File: src/rtl/alu_pkg.sv
// Shared ALU definitions: default datapath width and divider state encoding.
// Used by restoring_divider and the neighbouring shift-add multiplier.
package alu_pkg;

  localparam int ALU_WIDTH = 8;

  localparam logic [1:0] DIV_IDLE = 2'd0;
  localparam logic [1:0] DIV_RUN  = 2'd1;
  localparam logic [1:0] DIV_DONE = 2'd2;

  typedef enum logic [1:0] {
    ST_IDLE = DIV_IDLE,
    ST_RUN  = DIV_RUN,
    ST_DONE = DIV_DONE
  } div_state_e;

endpackage

File: src/rtl/adder.sv
// Plain W-bit adder with carry-in; carry-out is discarded by design.
module Adder #(
  parameter int W = 8
) (
  input  logic [W-1:0] a,
  input  logic [W-1:0] b,
  input  logic         cin,
  output logic [W-1:0] sum
);

  assign sum = a + b + {{(W-1){1'b0}}, cin};

endmodule

File: src/rtl/restoring_divider_div_step.sv
// One combinational restoring shift-subtract iteration of the divider.
// The subtraction is formed as R' + ~{0,D} + 1 through the shared Adder.
module div_step #(
  parameter int n = 8
) (
  input  logic [n-1:0] r_i,
  input  logic         q_msb_i,
  input  logic [n-1:0] d_i,
  output logic [n-1:0] r_o,
  output logic         q_bit_o
);

  logic [n:0] r_shift;
  logic [n:0] diff;

  assign r_shift = {r_i, q_msb_i};

  Adder #(.W(n + 1)) u_sub (
    .a   (r_shift),
    .b   (~{1'b0, d_i}),
    .cin (1'b1),
    .sum (diff)
  );

  // A negative difference restores R'; R'[n] is then provably zero since R' < D.
  always_comb begin
    q_bit_o = ~diff[n];
    r_o     = diff[n] ? r_shift[n-1:0] : diff[n-1:0];
  end

endmodule

File: src/rtl/restoring_divider.sv
// Multi-cycle unsigned restoring divider with start/finished handshake.
// Optional feature macro: DIVIDER_DBZ_FLAG_EN (early-out divide-by-zero flag).
module restoring_divider
  import alu_pkg::*;
#(
  parameter int n = ALU_WIDTH
) (
  input  logic         clock,
  input  logic         reset,
  input  logic         start,
  input  logic [n-1:0] A,
  input  logic [n-1:0] B,
  output logic [n-1:0] quotient,
  output logic [n-1:0] remainder,
  output logic         finished,
`ifdef DIVIDER_DBZ_FLAG_EN
  output logic         div_by_zero,
`endif
  output logic [1:0]   dbg_state
);

  // Handshake: start is a one-cycle request honoured only in IDLE/DONE;
  // finished is a level that holds results until the next accepted start.
  localparam int CW = $clog2(n);

  div_state_e    state_q, state_d;
  logic [n-1:0]  q_q, q_d;
  // The top remainder bit is always zero between iterations, so R keeps n bits.
  logic [n-1:0]  r_q, r_d;
  logic [n-1:0]  d_q, d_d;
  logic [CW-1:0] cnt_q, cnt_d;
  logic          fin_q, fin_d;
  logic          dbz_hold;
  logic [n-1:0]  step_r;
  logic          step_qbit;

`ifdef DIVIDER_DBZ_FLAG_EN
  logic dbz_q, dbz_d;
  assign dbz_hold = dbz_q;
`else
  assign dbz_hold = 1'b0;
`endif

  div_step #(.n(n)) u_step (
    .r_i     (r_q),
    .q_msb_i (q_q[n-1]),
    .d_i     (d_q),
    .r_o     (step_r),
    .q_bit_o (step_qbit)
  );

  always_comb begin
    state_d = state_q;
    q_d     = q_q;
    r_d     = r_q;
    d_d     = d_q;
    cnt_d   = cnt_q;
    fin_d   = fin_q;
`ifdef DIVIDER_DBZ_FLAG_EN
    dbz_d   = dbz_q;
`endif
    case (state_q)
      ST_IDLE, ST_DONE: begin
        if (start) begin
          state_d = ST_RUN;
          q_d     = A;
          r_d     = '0;
          d_d     = B;
          cnt_d   = '0;
          fin_d   = 1'b0;
`ifdef DIVIDER_DBZ_FLAG_EN
          dbz_d   = (B == '0);
`endif
        end
      end
      ST_RUN: begin
        if (dbz_hold) begin
          // Zero divisor: Q still holds the dividend, so publish the fixed result.
          q_d     = '1;
          r_d     = q_q;
          state_d = ST_DONE;
          fin_d   = 1'b1;
        end else begin
          q_d   = {q_q[n-2:0], step_qbit};
          r_d   = step_r;
          cnt_d = cnt_q + CW'(1);
          if (cnt_q == CW'(n - 1)) begin
            state_d = ST_DONE;
            fin_d   = 1'b1;
          end
        end
      end
      default: state_d = ST_IDLE;
    endcase
  end

  always_ff @(posedge clock) begin
    if (reset) begin
      state_q <= ST_IDLE;
      q_q     <= '0;
      r_q     <= '0;
      d_q     <= '0;
      cnt_q   <= '0;
      fin_q   <= 1'b0;
`ifdef DIVIDER_DBZ_FLAG_EN
      dbz_q   <= 1'b0;
`endif
    end else begin
      state_q <= state_d;
      q_q     <= q_d;
      r_q     <= r_d;
      d_q     <= d_d;
      cnt_q   <= cnt_d;
      fin_q   <= fin_d;
`ifdef DIVIDER_DBZ_FLAG_EN
      dbz_q   <= dbz_d;
`endif
    end
  end

  assign quotient  = q_q;
  assign remainder = r_q;
  assign finished  = fin_q;
  assign dbg_state = state_q;
`ifdef DIVIDER_DBZ_FLAG_EN
  assign div_by_zero = dbz_q;
`endif

endmodule
File: config.mk
export PLATFORM = ihp-sg13g2
export DESIGN_NAME = restoring_divider
export DESIGN_NICKNAME = d
export VERILOG_FILES = /design/src/rtl/alu_pkg.sv /design/src/rtl/adder.sv /design/src/rtl/restoring_divider_div_step.sv /design/src/rtl/restoring_divider.sv
export SDC_FILE = /design/constraint.sdc
export NUM_CORES = 1
export LEC_CHECK = 0
export BUFFER_PORTS_ARGS = -buffer_cell sg13g2_buf_2
export CORE_MARGIN = 25
export CORE_UTILIZATION = 45
export CTS_BUF_LIST = sg13g2_buf_8 sg13g2_buf_16
export DETAILED_ROUTE_END_ITERATION = 10
export PLACE_DENSITY = 0.67
export REMOVE_ABC_BUFFERS = 1
export SETUP_SLACK_MARGIN = 0.05
export SYNTH_ARGS = -nofsm -noshare
export SYNTH_HDL_FRONTEND = slang
export SYNTH_SLANG_ARGS = --single-unit
File: constraint.sdc
create_clock -name clock -period 1.7 [get_ports clock]
set_clock_uncertainty 0.05 [all_clocks]
set_input_delay 0 -clock clock [delete_from_list [all_inputs] [get_ports clock]]
set_output_delay 0 -clock clock [all_outputs]
set_load 0.05 [all_outputs]
File: ihp-sg13g2_excerpts/config.mk
# Some lines of ihp-sg13g2/config.mk
# The design's config.mk overrides what is set with ?=.
export DONT_USE_CELLS += \
sg13g2_lgcp_1 \
sg13g2_sighold \
sg13g2_slgcp_1 \
sg13g2_dfrbp_2
export IO_PLACER_V ?= Metal2
export IO_PLACER_H ?= Metal3
export MIN_ROUTING_LAYER    ?= Metal2
export MAX_ROUTING_LAYER    ?= Metal5
File: ihp-sg13g2_excerpts/tech.lef
# Some lines of ihp-sg13g2/lef/sg13g2_tech.lef
LAYER Metal1
  TYPE ROUTING ;
  DIRECTION HORIZONTAL ;
  PITCH 0.42 ;
  WIDTH 0.16 ;
END Metal1
LAYER Metal2
  TYPE ROUTING ;
  DIRECTION VERTICAL ;
  PITCH 0.48 ;
  WIDTH 0.20 ;
END Metal2
LAYER Metal3
  TYPE ROUTING ;
  DIRECTION HORIZONTAL ;
  PITCH 0.42 ;
  WIDTH 0.20 ;
END Metal3
LAYER Metal4
  TYPE ROUTING ;
  DIRECTION VERTICAL ;
  PITCH 0.48 ;
  WIDTH 0.20 ;
END Metal4
LAYER Metal5
  TYPE ROUTING ;
  DIRECTION HORIZONTAL ;
  PITCH 0.42 ;
  WIDTH 0.20 ;
END Metal5
# Some lines of ihp-sg13g2/lef/sg13g2_stdcell.lef
SITE CoreSite
  CLASS CORE ;
  SIZE 0.48 BY 3.78 ;
END CoreSite
File: ihp-sg13g2_excerpts/setRC.tcl
# Some lines of ihp-sg13g2/setRC.tcl
# Resistance in kohm and capacitance in pF, per um of wire. Final timing uses extracted values instead.
set_layer_rc -layer Metal2 -resistance 2.53519E-03 -capacitance 1.69121E-04
set_layer_rc -layer Metal3 -resistance 1.54329E-03 -capacitance 1.82832E-04
set_layer_rc -layer Metal4 -resistance 6.31424E-04 -capacitance 1.66454E-04
set_layer_rc -layer Metal5 -resistance 6.84051E-04 -capacitance 8.57431E-05
set_wire_rc -signal -resistance 2.07259E-03 -capacitance 1.73072E-04
set_wire_rc -clock -resistance 2.48603E-03 -capacitance 1.44812E-04
File: ihp-sg13g2_excerpts/cells.lib
/* Parts of the Liberty data used for synthesis and timing (excerpt, values as in the source).
   Cells: for some kinds of gate, the type with the most total area after synthesis of run 1. It
   also covers part of the worst setup path after synthesis of run 1. Some of that path's arcs have
   their delay table, in full. Further tables are examples, with their first few index points only.
   Everything else is left out. */
/* ihp-sg13g2/lib/sg13g2_stdcell_typ_1p20V_25C.lib */
library (sg13g2_stdcell_typ_1p20V_25C) {
  delay_model : table_lookup;
  capacitive_load_unit (1,pf);
  leakage_power_unit : "1pW";
  time_unit : "1ns";
  voltage_unit : "1V";
  nom_temperature : 25;
  nom_voltage : 1.2;
  operating_conditions (sg13g2_stdcell_typ_1p20V_25C) {
    process : 1;
    temperature : 25;
    voltage : 1.2;
  }
  power_lut_template (POWER_7x7ds1) {
    variable_1 : input_transition_time;
    variable_2 : total_output_net_capacitance;
  }
  lu_table_template (TIMING_DELAY_7x7ds1) {
    variable_1 : input_net_transition;
    variable_2 : total_output_net_capacitance;
  }
  power_lut_template (passive_POWER_7x1ds1) {
    variable_1 : input_transition_time;
  }
  cell (sg13g2_dfrbpq_1) {
    area : 48.9888;
    cell_leakage_power : 510.516;
    pin (Q) {
      direction : "output";
      function : "IQ";
    }
    pin (CLK) {
      direction : "input";
      capacitance : 0.00276968;
      internal_power () {
        rise_power (passive_POWER_7x1ds1) {
          index_1 ("0.0186, 0.0966, 0.174");
          values ( \
            "0.0110468, 0.0106605, 0.0106869" \
          );
        }
      }
    }
    pin (D) {
      direction : "input";
      capacitance : 0.00141962;
    }
    pin (RESET_B) {
      direction : "input";
      capacitance : 0.00508666;
    }
    ff (IQ,IQN) {
      clear : "RESET_B'";
      clocked_on : "CLK";
      next_state : "D";
    }
  }
  cell (sg13g2_nand2_1) {
    area : 7.2576;
    cell_leakage_power : 81.2456;
    pin (Y) {
      direction : "output";
      function : "!(A*B)";
      internal_power () {
        related_pin : "B";
        rise_power (POWER_7x7ds1) {
          index_1 ("0.0186, 0.0966");
          index_2 ("0.001, 0.0234");
          values ( \
            "0.00191815, 0.00206323", \
            "0.00176814, 0.00192937" \
          );
        }
      }
    }
    pin (A) {
      direction : "input";
      capacitance : 0.00288593;
    }
    pin (B) {
      direction : "input";
      capacitance : 0.00297812;
    }
  }
  cell (sg13g2_nor2_1) {
    area : 7.2576;
    cell_leakage_power : 82.9235;
    pin (Y) {
      direction : "output";
      function : "!(A+B)";
    }
    pin (A) {
      direction : "input";
      capacitance : 0.00304068;
    }
    pin (B) {
      direction : "input";
      capacitance : 0.00291906;
    }
  }
  cell (sg13g2_nor2b_1) {
    area : 9.072;
    pin (Y) {
      direction : "output";
      function : "!(A+!B_N)";
      timing () {
        related_pin : "B_N";
        timing_sense : positive_unate;
        timing_type : combinational;
        cell_rise (TIMING_DELAY_7x7ds1) {
          index_1 ("0.0186, 0.0966, 0.174, 0.3294, 0.6408, 1.263, 2.5074");
          index_2 ("0.001, 0.0234, 0.039, 0.0648, 0.108, 0.18, 0.3");
          values ( \
            "0.0718906, 0.203199, 0.292994, 0.441362, 0.689935, 1.10338, 1.79305", \
            "0.105429, 0.236985, 0.327056, 0.475574, 0.724119, 1.13847, 1.82787", \
            "0.126989, 0.258726, 0.348764, 0.49739, 0.746092, 1.15988, 1.85035", \
            "0.15766, 0.290193, 0.380441, 0.529099, 0.777586, 1.19165, 1.88131", \
            "0.199678, 0.335331, 0.425212, 0.574097, 0.822785, 1.23694, 1.92687", \
            "0.257633, 0.399417, 0.489182, 0.638048, 0.887326, 1.3009, 1.99071", \
            "0.33249, 0.488753, 0.578974, 0.728364, 0.977157, 1.39116, 2.08124" \
          );
        }
      }
    }
    pin (A) {
      direction : "input";
      capacitance : 0.00292348;
    }
    pin (B_N) {
      direction : "input";
      capacitance : 0.00226593;
    }
  }
  cell (sg13g2_or3_1) {
    area : 12.7008;
    pin (X) {
      direction : "output";
      function : "(A+B+C)";
      timing () {
        related_pin : "C";
        timing_sense : positive_unate;
        timing_type : combinational;
        cell_rise (TIMING_DELAY_7x7ds1) {
          index_1 ("0.0186, 0.0966, 0.174, 0.3294, 0.6408, 1.263, 2.5074");
          index_2 ("0.001, 0.0234, 0.039, 0.0648, 0.108, 0.18, 0.3");
          values ( \
            "0.0563994, 0.122522, 0.165827, 0.23746, 0.356866, 0.555543, 0.886858", \
            "0.0926472, 0.159668, 0.203109, 0.274635, 0.393988, 0.593737, 0.924488", \
            "0.11542, 0.183625, 0.2273, 0.298759, 0.418055, 0.617061, 0.948263", \
            "0.147481, 0.219189, 0.262248, 0.333426, 0.452762, 0.651883, 0.982768", \
            "0.191863, 0.271665, 0.314704, 0.385793, 0.504485, 0.702911, 1.03452", \
            "0.24877, 0.34367, 0.387653, 0.458886, 0.576995, 0.775897, 1.10679", \
            "0.318569, 0.438842, 0.487525, 0.560107, 0.680719, 0.877619, 1.20917" \
          );
        }
      }
    }
    pin (A) {
      direction : "input";
      capacitance : 0.00259423;
    }
    pin (B) {
      direction : "input";
      capacitance : 0.00252763;
    }
    pin (C) {
      direction : "input";
      capacitance : 0.00240308;
    }
  }
}
=== The excerpt's cells in the synthesized netlist of run 1 ===
{| class="wikitable"
|+ Cells by type
! cell type !! count !! total area (um^2)
|-
| dfrbpq_1 || 30 || 1469.7
|-
| nand2_1 || 43 || 312.1
|-
| nor2_1 || 35 || 254.0
|-
| nor2b_1 || 8 || 72.6
|-
| or3_1 || 2 || 25.4
|-
| types not in the excerpt (25) || 143 || 1442.3
|-
| total || 261 || 3576.1
|}

=== Cell delays on the worst setup path before layout of run 1 ===
OpenSTA, ideal clock, no wires.

* Path type: reg-to-reg
* Clock arrival at the launching flip-flop: 0.0000 ns

{| class="wikitable"
|+ Arcs
! cell type !! timing arc !! edges !! input transition (ns) !! fanout !! load (pF) !! cell delay (ns) !! output arrival (ns)
|-
| dfrbpq_1 || CLK->Q || rise->rise || 0.0000 || 6 || 0.0657 || 0.3301 || 0.3301
|-
| xor2_1 || B->X || rise->fall || 0.2725 || 3 || 0.0114 || 0.1714 || 0.5015
|-
| nor4_2 || B->Y || fall->rise || 0.1275 || 4 || 0.0117 || 0.2035 || 0.7050
|-
| nor2b_1 || B_N->Y || rise->rise || 0.1637 || 4 || 0.0119 || 0.1882 || 0.8932
|-
| or3_1 || C->X || rise->rise || 0.1248 || 2 || 0.0057 || 0.1150 || 1.0082
|-
| and4_1 || C->X || rise->rise || 0.0381 || 1 || 0.0087 || 0.1714 || 1.1796
|-
| buf_8 || A->X || rise->rise || 0.0611 || 5 || 0.0283 || 0.0872 || 1.2669
|-
| buf_16 || A->X || rise->rise || 0.0294 || 10 || 0.0301 || 0.0670 || 1.3338
|-
| nand4_1 || C->Y || rise->fall || 0.0220 || 1 || 0.0029 || 0.0951 || 1.4289
|-
| nand3_1 || C->Y || fall->rise || 0.0762 || 1 || 0.0014 || 0.0552 || 1.4841
|}

* Data arrival time: 1.4841 ns
* Data required time: 1.5287 ns
* Slack: 0.0446 ns

==> reports/summary.md, run 1 <==
The tools report the number of synthesis warnings as 1. From synthesis to final layout, the design area changed by 30.4%. The tools report the final number of hold-violating endpoints as 0.

The overall track demand over capacity in global routing was 0.0553. The number of antenna diodes was 0; the top cell type's share of synthesized area was 0.411. The mean instance size in the synthesized netlist came out at 13.7 um^2. Number of vias after detailed routing: 2056. After detailed routing, the average wire length per cell comes to 20.6 um. The worst register-to-register path begins at quotient[7]. For the final number of setup-violating endpoints, the log shows 0.

The run gives 0 as the total grt overflow. The run gives 0.411 as the sequential-to-total area share from yosys stat. Cell accounting for the most synthesized area: dfrbpq_1.

The number of max-slew violations in the final report is 0. The synthesized netlist contains 30 unique library cells. Yosys attributes the largest share of cell area to dfrbpq_1, nand2_1, nor2_1. The clock passes through at most 2 buffers. Share of final-layout standard cells stronger than drive strength 1: 0.144. Once placement completed, the tool counted placed cells totaling 335. Entering global routing, the biggest net connects 9 pins.

Cell internal power was estimated by the tool at 1.58 mW. The tools report the number of remaining DRC errors as 0. The slowest stage of the critical path belongs to the cell dfrbpq_1.

The hold path startpoint is start. At the pin with the least slew margin, the transition time is 0.318 ns. The tools report the number of antenna violations at the first check in global routing as 0.

The library cell used most frequently in the layout, excluding fill and tap cells, is nand2_1. The final weighted congestion in routability-driven placement is 0.504, and the number of global-route vias before repair is 2022. The power density over cell area is 448 mW/mm^2. The run gives 0 as the number of tap cells added at floorplan. In this run the clock root is driven by a buf_8.

The power share of the clock group is 0.287. The switching power as a share of total power came out at 0.242. Summed over all failing endpoints, the final setup total negative slack is 0 ns. Summed over all nets, wire length on Metal4 after detailed routing comes to 145 um.

STA classifies the critical path startpoint as a flip-flop. The detail-routed via count per cell works out to 5.59. The overall routed net length was 7600 um. The number of nets with antenna violations after detailed routing was 0; the register area was 0.00147 mm^2.

Leaving out fill and tap cells, the most frequent cells in the layout are nand2_1, buf_2, nor2_1. For this run, the top clock speed supported by timing is 647 MHz. For the data arrival time at the worst-slack endpoint, the log shows 1.54 ns.

The endpoint type of the worst setup path is a flip-flop. In this run, the number of DRC markers left after iteration 0 of detailed routing was 127. Once routing completed, OpenROAD measured the worst setup slack at 0.153 ns. The count of buffers from port buffering works out to 37.

The tightest min-delay check is of the in2reg type. The clock period minus final worst setup slack came out at 1.55 ns. Counting flops and latches in the post-synthesis netlist gives 30. The finished cells cover 0.00466 mm^2.

The floorplan has 23 rows. The post-placement worst setup slack came out at 0.0567 ns. The number of max-cap violations is 0, and the chip height is 139 um. The HPWL after detailed placement is 5970 um. For the CTS sink count, the log shows 30.

The share of power burned in combinational logic is 0.210, and the die extent in x is 139 um. Data on the critical path is required at its endpoint by 1.69 ns. In this run the cell area of the synthesized design comes to 0.00358 mm^2. Worst-case hold path end point: dbg_state[1].

Synthesis produced a netlist whose cell count is 261. TritonCTS built the clock tree. The logs give 12200 um for the first-pass GRT wire length and 0 for the number of max-fanout violations in the final report. Detailed-router iteration count before antenna repair: 5.

The flow ran to the end, and the final reports show no timing, DRC or antenna violations. Number of cells traversed by the worst hold path: 4. Summing all multi-input logic gate instances after layout gives 0.00186 mm^2. The standard cell core area is 0.00768 mm^2, and the Metal2 layer wirelength in the final routing is 4120 um.

In this run the critical register-to-register path is captured at remainder[0]. The layout has 430 filler cells. Leakage power figure: 210 nW.

The run gives 0.503 as the sequential group share of total power. Clock tree synthesis inserted a total of 9 buffers. The period utilization came out at 0.910. Setup repair after global routing could not meet its margin everywhere. The die area came out at 0.0194 mm^2. The tools report the maximum level of the CTS H-tree as 3. Clock transition at the registers of the reported paths: 0.02 ns. Counting stages on the worst path, the most repeated cell is buf_2. The setup path with the least slack is of type reg2reg.

The logs give 0.873 for the headroom to the max-slew limit and 507 uW for the switching power of the nets. For flop-to-flop paths, the worst setup slack is 0.15 ns. Measured in cells, the most critical reg-to-reg path has a length of 9. The maximum fanout along the worst path was 8; the starting density of the core was 0.466.

Walking the worst path, the cells encountered are nand3b_1 -> nand2_1 -> a221oi_1 -> buf_2 -> nand4_1 -> and4_1 -> buf_2 -> a21o_1 -> nand3_1. Final layout net count: 387. The delay of the slowest cell on the worst path was 0.23 ns. In this run the cell area measured after placement is 0.00412 mm^2.

The later pin in the worst-skew pair is clocked with a latency of 0.17 ns. The finished layout holds 368 standard cells, fillers aside. Worst voltage drop across the vdd grid: 4.84 mV. During I/O placement, the number of pins put on the boundary was 38. Wire segments on Metal3 add up to 3330 um in the final route.
==> kinds of logic after synthesis <==
family          Yosys count  share of synthesized area
other cells               1                    0.00203
simple gates            138                      0.328
xor+xnor                  7                     0.0284
mux                       1                    0.00507
buf+inv                  30                     0.0680
flops                    30                      0.411
compound gates           54                      0.157
==> worst max-delay path: cells and delay by family (launching register included) <==
| kind | cells | cell delay, ns |
|---|---|---|
| and+or+nand+nor | 5 | 0.54 |
| AOI/OAI and AO/OA | 2 | 0.35 |
| DFF | 1 | 0.23 |
| buffers and inverters | 2 | 0.27 |
==> state kept, by name, indices dropped and copies added, names as in the netlist <==
register	count
cnt_q	3
d_q	8
quotient	8
finished	1
remainder	8
dbg_state	2
==> stage by stage <==
| stage | hold WS (ns) | total power [mW] | util |
|---|---|---|---|
| floorplan | 0.00272 | 1.33 | - |
| global placement | 0.111 | 1.45 | 0.537 |
| detailed placement | 0.120 | 1.46 | 0.537 |
| CTS | 0.0144 | 2.09 | 0.601 |
| global route | 0.0249 | 2.19 | 0.607 |
| finish | 0.0258 | 2.09 | 0.607 |
==> power groups by stage <==
stage	clock (mW)	sequential [mW]	combinational, mW
finish	0.600	1.05	0.440
floorplan	0	1.11	0.215
global route	0.653	1.06	0.483
global placement	0	1.06	0.396
detailed placement	0	1.06	0.399
CTS	0.615	1.05	0.425
==> worst max-delay path by stage <==
stage                 startpoint            to  slack, ns  depth (start not counted)
finish               quotient[7]  remainder[0]       0.15                          9
global route         quotient[7]  remainder[0]       0.03                          8
CTS                  quotient[7]  remainder[0]       0.08                          8
detailed placement  remainder[5]  remainder[0]       0.06                          8
global placement    remainder[5]  remainder[0]       0.13                          8
floorplan            quotient[7]  remainder[0]      -0.01                          7
==> synth_stat cells <==
cell type and count:
nor3_1 4, nand4_1 12, buf_8 1, dfrbpq_1 30, nand2_1 43, nand3b_1 2, xnor2_1 4, or2_1 1
buf_16 1, a21o_2 1, buf_2 1, a21o_1 8, mux2_1 1, nand2b_1 9, tiehi 1, a21oi_1 26
nor2_1 35, xor2_1 3, a22oi_1 3, and2_1 2, nand3_1 13, buf_1 10, or3_1 2, nor2b_1 8
o21ai_1 10, nor4_2 1, and4_1 1, inv_1 17, nor4_1 5, a221oi_1 6
==> routing by layer <==
metal   GRT usage  part of all wire  vias up
Metal5          0                 0        -
Metal4          0             0.019        0
Metal3     0.0852              0.44       25
Metal2      0.143              0.54      931
Metal1          -                 -     1100
==> final cells by class <==
class,instances,share of cell area
Multi-Input combinational cell,200,0.399
Sequential cell,30,0.315
Timing Repair Buffer,80,0.172
Tie cell,30,0.0467
Clock buffer,9,0.0455
Inverter,17,0.0198
Clock inverter,2,0.00233
==> timing repair <==
item,CTS,global route
resized for setup,1,3
pin swaps,0,5
hold endpoints to repair,15,0
setup buffers,0,6
endpoints found under the setup margin,1,9
hold buffers,16,0
Power figures use the tool's default switching activity.
==> inputs of run 2 (changes only) <==
- GPL_TIMING_DRIVEN: default -> 0
==> run 2 against run 1 <==
Compared with the run above: cell area increased by 0.35%; die area unchanged; setup slack better by 0.037 ns; wire length up 2.6%; clock power up 1%; fmax grew 2.4%; register-to-register slack gained 0.04 ns; critical path depth is the same; count of clock-buffer cells in the layout unchanged; largest power group unchanged; highest routed layer unchanged.
==> reports/summary.md, run 2 (synthesis results as in run 1) <==
Final number of hold-violating endpoints: 0. The final number of setup-violating endpoints was 0; the count of buffers from port buffering was 37. The chip height works out to 139 um.

Global routing finished with a remaining overflow of 0. Data arrives at the worst endpoint at 1.50 ns. Top-level port count: 38. The detail route stage leaves a number of antenna-violating nets equal to 0. The number of remaining DRC errors is 0, and the detail-routed via count per cell is 5.56. For this design the ratio of total power to cell area is 452 mW/mm^2.

For the CTS sink count, the log shows 30. The period utilization is 0.888. At the later pin of the worst-skew pair, clock insertion delay measures 0.17 ns.

The number of global-route vias before repair is 1983. The placed instances occupy a cell area of 0.00410 mm^2. TritonCTS built the clock tree. Final core area utilization: 0.609. In the layout the commonest cells are buf_2, nand2_1, nor2_1.

Counting tap cells, the placed design contains a total of 332 instances. The finished cells cover 0.00468 mm^2. The logs give 0.0569 for the overall track demand over capacity in global routing and 0.00768 mm^2 for the standard cell core area.

The tools report the number of antenna violations at the first check in global routing as 0. CTS placed an instance of buf_8 at the clock tree root. The run gives 0 as the number of max-fanout violations in the final report. Across the VDD grid, the largest voltage drop is 3.25 mV. Number of max-slew violations in the final report: 0. For the number of tap cells added at floorplan, the log shows 0. The run gives 7790 um as the overall routed net length. The clock transition at the registers of the reported paths came out at 0.03 ns. The run gives 0.466 as the starting density of the core.

The endpoint type of the worst setup path was a flip-flop. The routed layout has 2036 vias. Setup repair after global routing could not meet its margin everywhere. The layout-stage area growth over the synthesis result is 30.8%. Of all nets on the critical path, the largest fanout is 6. The worst setup path is launched from a flip-flop. The critical path class was reg2reg. For the total half-perimeter wirelength after legalization and detailed placement, the log shows 5710 um. For the final layout net count, the log shows 385. The logs give 1.69 ns for the critical path required time and 366 for the count of placed standard cells in the final layout, fillers left out. The share of final-layout standard cells stronger than drive strength 1 is 0.175. Dividing the detail-routed wire length by the instance count gives 21.3 um. The die extent in x is 139 um, and the first-pass GRT wire length is 12400 um. The run gives 0.0194 mm^2 as the die area. The maximum clock frequency is 662 MHz, and the headroom to the max-slew limit is 0.871. The logs give 9 for the total CTS buffers and 0 for the number of max-cap violations.

For the pin with the worst max-slew slack, the measured transition is 0.324 ns. The number of placement rows was 23. The library cell used most frequently in the layout, excluding fill and tap cells, is buf_2.

The clock period minus final worst setup slack is 1.51 ns, and the final-layout worst hold slack is 0.0204 ns. The first-iteration detailed-routing DRC count was 182; the filler cell count was 424. The flow ran to the end, and the final reports show no timing, DRC or antenna violations.

The number of antenna diodes was 0. Counting along the longest clock path gives a buffer depth of 2. The tightest min-delay check is of the in2reg type. For the leakage power figure, the log shows 213 nW.

The H-tree was split into 3 levels. The tools report the detailed-router iteration count before antenna repair as 4. The logs give 9 for the maximum number of pins on one net before global-route repair and 0.499 for the final weighted congestion in routability-driven placement.
run 2: cell types whose count changed in the layout (fill, tap and decap cells not counted), sizes merged:
cell         change
buf              -1
dlygate4sd3      -1
run 2: repair_timing:
item | 4_1_cts | 5_1_grt
endpoints found under the hold margin | 14 | 1
gates cloned | 0 | 0
setup buffers | 4 | 4
pin swaps | 2 | 5
endpoints found under the setup margin | 9 | 9
gates resized for setup | 4 | 12
hold buffers | 14 | 1
run 2: power breakdown:
group          switching, mW  internal, mW
Combinational          0.276         0.184
Clock                  0.215         0.391
Sequential            0.0309          1.02
run 2: metrics by stage:
stage          total power, mW  TNS, ns  setup slack [ns]
6_report                  2.11        0             0.190
3_5_place_dp              1.46   -0.360           -0.0691
5_1_grt                   2.21        0            0.0423
3_3_place_gp              1.43   -0.602            -0.248
2_1_floorplan             1.33  -0.0211           -0.0122
4_1_cts                   2.10        0            0.0722
run 2: final cells by class:
type                    instances  area, um^2  share of cell area
multi-input cells             200        1890               0.403
flip-flops and latches         30        1470               0.315
repair buffers                 78         787               0.168
tie cells                      30         218              0.0465
clock buffers                   9         212              0.0454
inverters                      17        92.5              0.0198
clock inverters                 2        10.9             0.00233
run 2: metal layers:
metal   share of wire  global-route usage  up-vias  routed length, um
Metal1              -                   -     1096                  -
Metal2           0.53               0.145      910               4140
Metal3           0.45              0.0892       30               3480
Metal4          0.022                   0        0                175
Metal5              0                   0        -                  0
run 2: final timing paths:
| path | from | end | slack, ns | depth (start not counted) |
|---|---|---|---|---|
| worst max-delay path | quotient[7] | remainder[6] | 0.19 | 9 |
| worst min-delay path | start | dbg_state[1] | 0.02 | 4 |
| worst max register to register | quotient[7] | remainder[6] | 0.19 | 9 |
| worst min register to register | finished | finished | 0.24 | 2 |
run 2: critical path, cell delays in order, from the launching register on:
cell and delay (ns):
dfrbpq_1 0.22, nand3b_1 0.11, nand2_1 0.08, a221oi_1 0.15
buf_2 0.12, buf_1 0.08, and2_1 0.16, a21oi_2 0.12
a221oi_1 0.20, a221oi_1 0.10
==> inputs of run 3 (changes only) <==
- CTS_BUF_LIST: sg13g2_buf_8 sg13g2_buf_16 -> sg13g2_buf_16
==> run 3 against run 2 <==
Compared with the run above: wire length up 0.60%; critical path depth is the same; via count down 0.88%; power grew 21%; final cell count down 0.82%; fmax decreased by 2.2%; highest routed layer is now Metal5.
==> reports/summary.md, run 3 (synthesis results as in run 1) <==
For flop-to-flop paths, the worst setup slack is 0.16 ns. The startpoint of the worst-slack reg-to-reg timing path was remainder[4]. The first global-routing pass estimated 12500 um of wire. The logs give 38 for the top-level port count and 0 for the total grt overflow. The count of buffers from port buffering is 37, and the register area is 0.00147 mm^2.

The wire-length estimate of the detail-placed layout is 5710 um. After detailed routing, the number of vias per cell comes to 5.56. The area growth from synthesis to layout is 35.3%.

The switching power as a share of total power came out at 0.228. The run gives 4 as the detailed-router iteration count before antenna repair. The routed design has 7840 um of wire. The logs give 1.69 ns for the critical path required time and 0 for the number of tap cells added at floorplan.

After the first detailed-routing iteration, the DRC count stood at 205. Counting every sink on the clock net gives 30. Overall power consumption after layout is estimated at 2.55 mW. For the die area, the log shows 0.0194 mm^2. The critical path class is reg2reg. The launch point of the worst path was remainder[4]. For the number of max-fanout violations in the final report, the log shows 0. The cell depth of the worst flop-to-flop path was 9; the post-placement worst setup slack was -0.0691 ns.

The tools report the hold path startpoint as A[0]. For the final worst slack, the log shows 0.156 ns. Buffers inserted during clock tree synthesis total 9.

The power density over cell area came out at 527 mW/mm^2. The overall track demand over capacity in global routing is 0.0575, and the slew of the pin with the lowest slew margin is 0.322 ns. Power share of the clock group: 0.411. Entering global routing, the biggest net connects 9 pins. The number of remaining DRC errors was 0; the leakage power figure was 208 nW. The type of the tightest min-delay check was in2reg.

The switching power of the nets is 583 uW. The number of buffer and inverter stages on the critical path came out at 2. The worst setup path is launched from a flip-flop. The share of power burned in combinational logic is 0.177. The run gives 0 as the final number of setup-violating endpoints. The period utilization was 0.908. Setup repair after global routing could not meet its margin everywhere. In the layout the commonest cells are nand2_1, buf_2, nor2_1. In this run the critical register-to-register path is captured at remainder[0].

Data on the critical path arrives at its endpoint at 1.54 ns. TritonCTS built the clock tree. The worst setup path is captured at a flip-flop. The run gives 0 as the final number of hold-violating endpoints. For the number of vias after detailed routing, the log shows 2018.

The number of max-slew violations in the final report came out at 0. The number of cells traversed by the worst hold path works out to 3. Total Metal3 wirelength after detailed routing: 3450 um.

The flow ran to the end, and the final reports show no timing, DRC or antenna violations. At the end of routability-driven placement, the weighted congestion stood at 0.499. The count of placed standard cells in the final layout, fillers left out was 363; the number of global-route vias before repair was 1995.

Across the run, the number of max-cap violations was 0. The cell total after placement was 332. In this run the clock root is driven by a buf_16. The final layout net count is 382, and the delay of the slowest cell on the worst path is 0.21 ns. The chip height works out to 139 um. The critical path goes through buf_1 -> nor2b_2 -> a221oi_1 -> nor2_1 -> a22oi_1 -> and4_1 -> buf_4 -> nand4_1 -> nand3_1.

The logs give 0.466 for the starting density of the core and 0.16 ns for the worst-skew pair later-pin latency. The tools report the final core area utilization as 0.630. The count of nets left with antenna violations once routing finished came out at 0. The headroom to the max-slew limit was 0.871; the clock period minus final worst setup slack was 1.54 ns. The wire length per cell after detailed routing works out to 21.6 um. Setup total negative slack on the finished layout was measured at 0 ns. No sink is reached through more buffers than the 2 on the longest clock path. The number of antenna diodes in the final layout is 0. The tools report the sequential group share of total power as 0.412. The slowest stage of the critical path belongs to the cell a221oi_1. The maximum level of the CTS H-tree was 3; the clock transition at the registers of the reported paths was 0.02 ns. Derived from the worst setup path, the maximum achievable clock frequency is 648 MHz. After floorplanning, the core was sized to cover 0.00768 mm^2. Of all nets on the critical path, the largest fanout is 8. The Metal2 layer wirelength in the final routing was 4180 um.

For hold timing, the worst endpoint is quotient[0]. The worst voltage drop across the vdd grid came out at 5.94 mV. For the internal cell power, the log shows 1.97 mW. The tools report the routed wire length on Metal4 as 178 um.

The tools report the filler cell count as 412. From left edge to right edge, the die measures 139 um. The share of final-layout standard cells stronger than drive strength 1 was 0.171; the number of antenna violations at the first check in global routing was 0. After floorplanning, the core was divided into 23 placement rows. Broken down by cell family, the worst path's largest delay share belongs to simple AND/OR/NAND/NOR gates. The area of the multi-input gates is 0.00188 mm^2.
run 3: through the flow:
| step | hold slack (ns) | cell area, um^2 |
|---|---|---|
| 4_1_cts | 0.0111 | 4790 |
| 2_1_floorplan | 0.00272 | 3640 |
| 3_3_place_gp | 0.124 | 3970 |
| 3_5_place_dp | 0.129 | 4100 |
| 5_1_grt | 0.00899 | 4840 |
| 6_report | 0.0226 | 4840 |
run 3: layout make-up:
class                      instances  area share
multi-input combinational        200       0.389
sequential                        30       0.305
timing repair buffer              75       0.156
clock buffer                       9      0.0844
tie                               30      0.0450
inverter                          17      0.0191
clock inverter                     2     0.00225
run 3: worst register-to-register path: cells and delay by family (launching register included):
kind | cells | stage delay (ns)
and+or+nand+nor | 5 | 0.62
AOI/OAI and AO/OA | 2 | 0.33
buffers and inverters | 2 | 0.26
DFF | 1 | 0.17
run 3: metal layers:
layer / GRT usage / vias to the layer above / part of all wire
Metal5: 0 / - / 0.0040
Metal4: 0 / 2 / 0.023
Metal3: 0.0861 / 31 / 0.44
Metal2: 0.151 / 892 / 0.53
Metal1: - / 1093 / -
run 3: what timing repair did:
action / in CTS / in global routing
setup buffers: 4 / 2
hold buffers: 14 / 0
hold endpoints to repair: 14 / 0
setup endpoints to repair: 9 / 9
pin swaps: 2 / 6
resized for setup: 4 / 10
run 3: power by group through the flow:
| stage | combinational, mW | clock, mW | sequential, mW |
|---|---|---|---|
| final | 0.451 | 1.05 | 1.05 |
| after global routing | 0.492 | 1.10 | 1.06 |
| after CTS | 0.434 | 1.07 | 1.05 |
| after detailed placement | 0.401 | 0 | 1.06 |
| after global placement | 0.365 | 0 | 1.06 |
| after floorplan | 0.215 | 0 | 1.11 |
run 3: worst max path at each step:
stage	end	depth (start not counted)	slack, ns
floorplan	remainder[0]	7	-0.01
global placement	remainder[6]	7	-0.25
detailed placement	remainder[6]	9	-0.07
CTS	remainder[0]	8	0.08
global route	remainder[6]	7	0.03
finish	remainder[0]	9	0.16
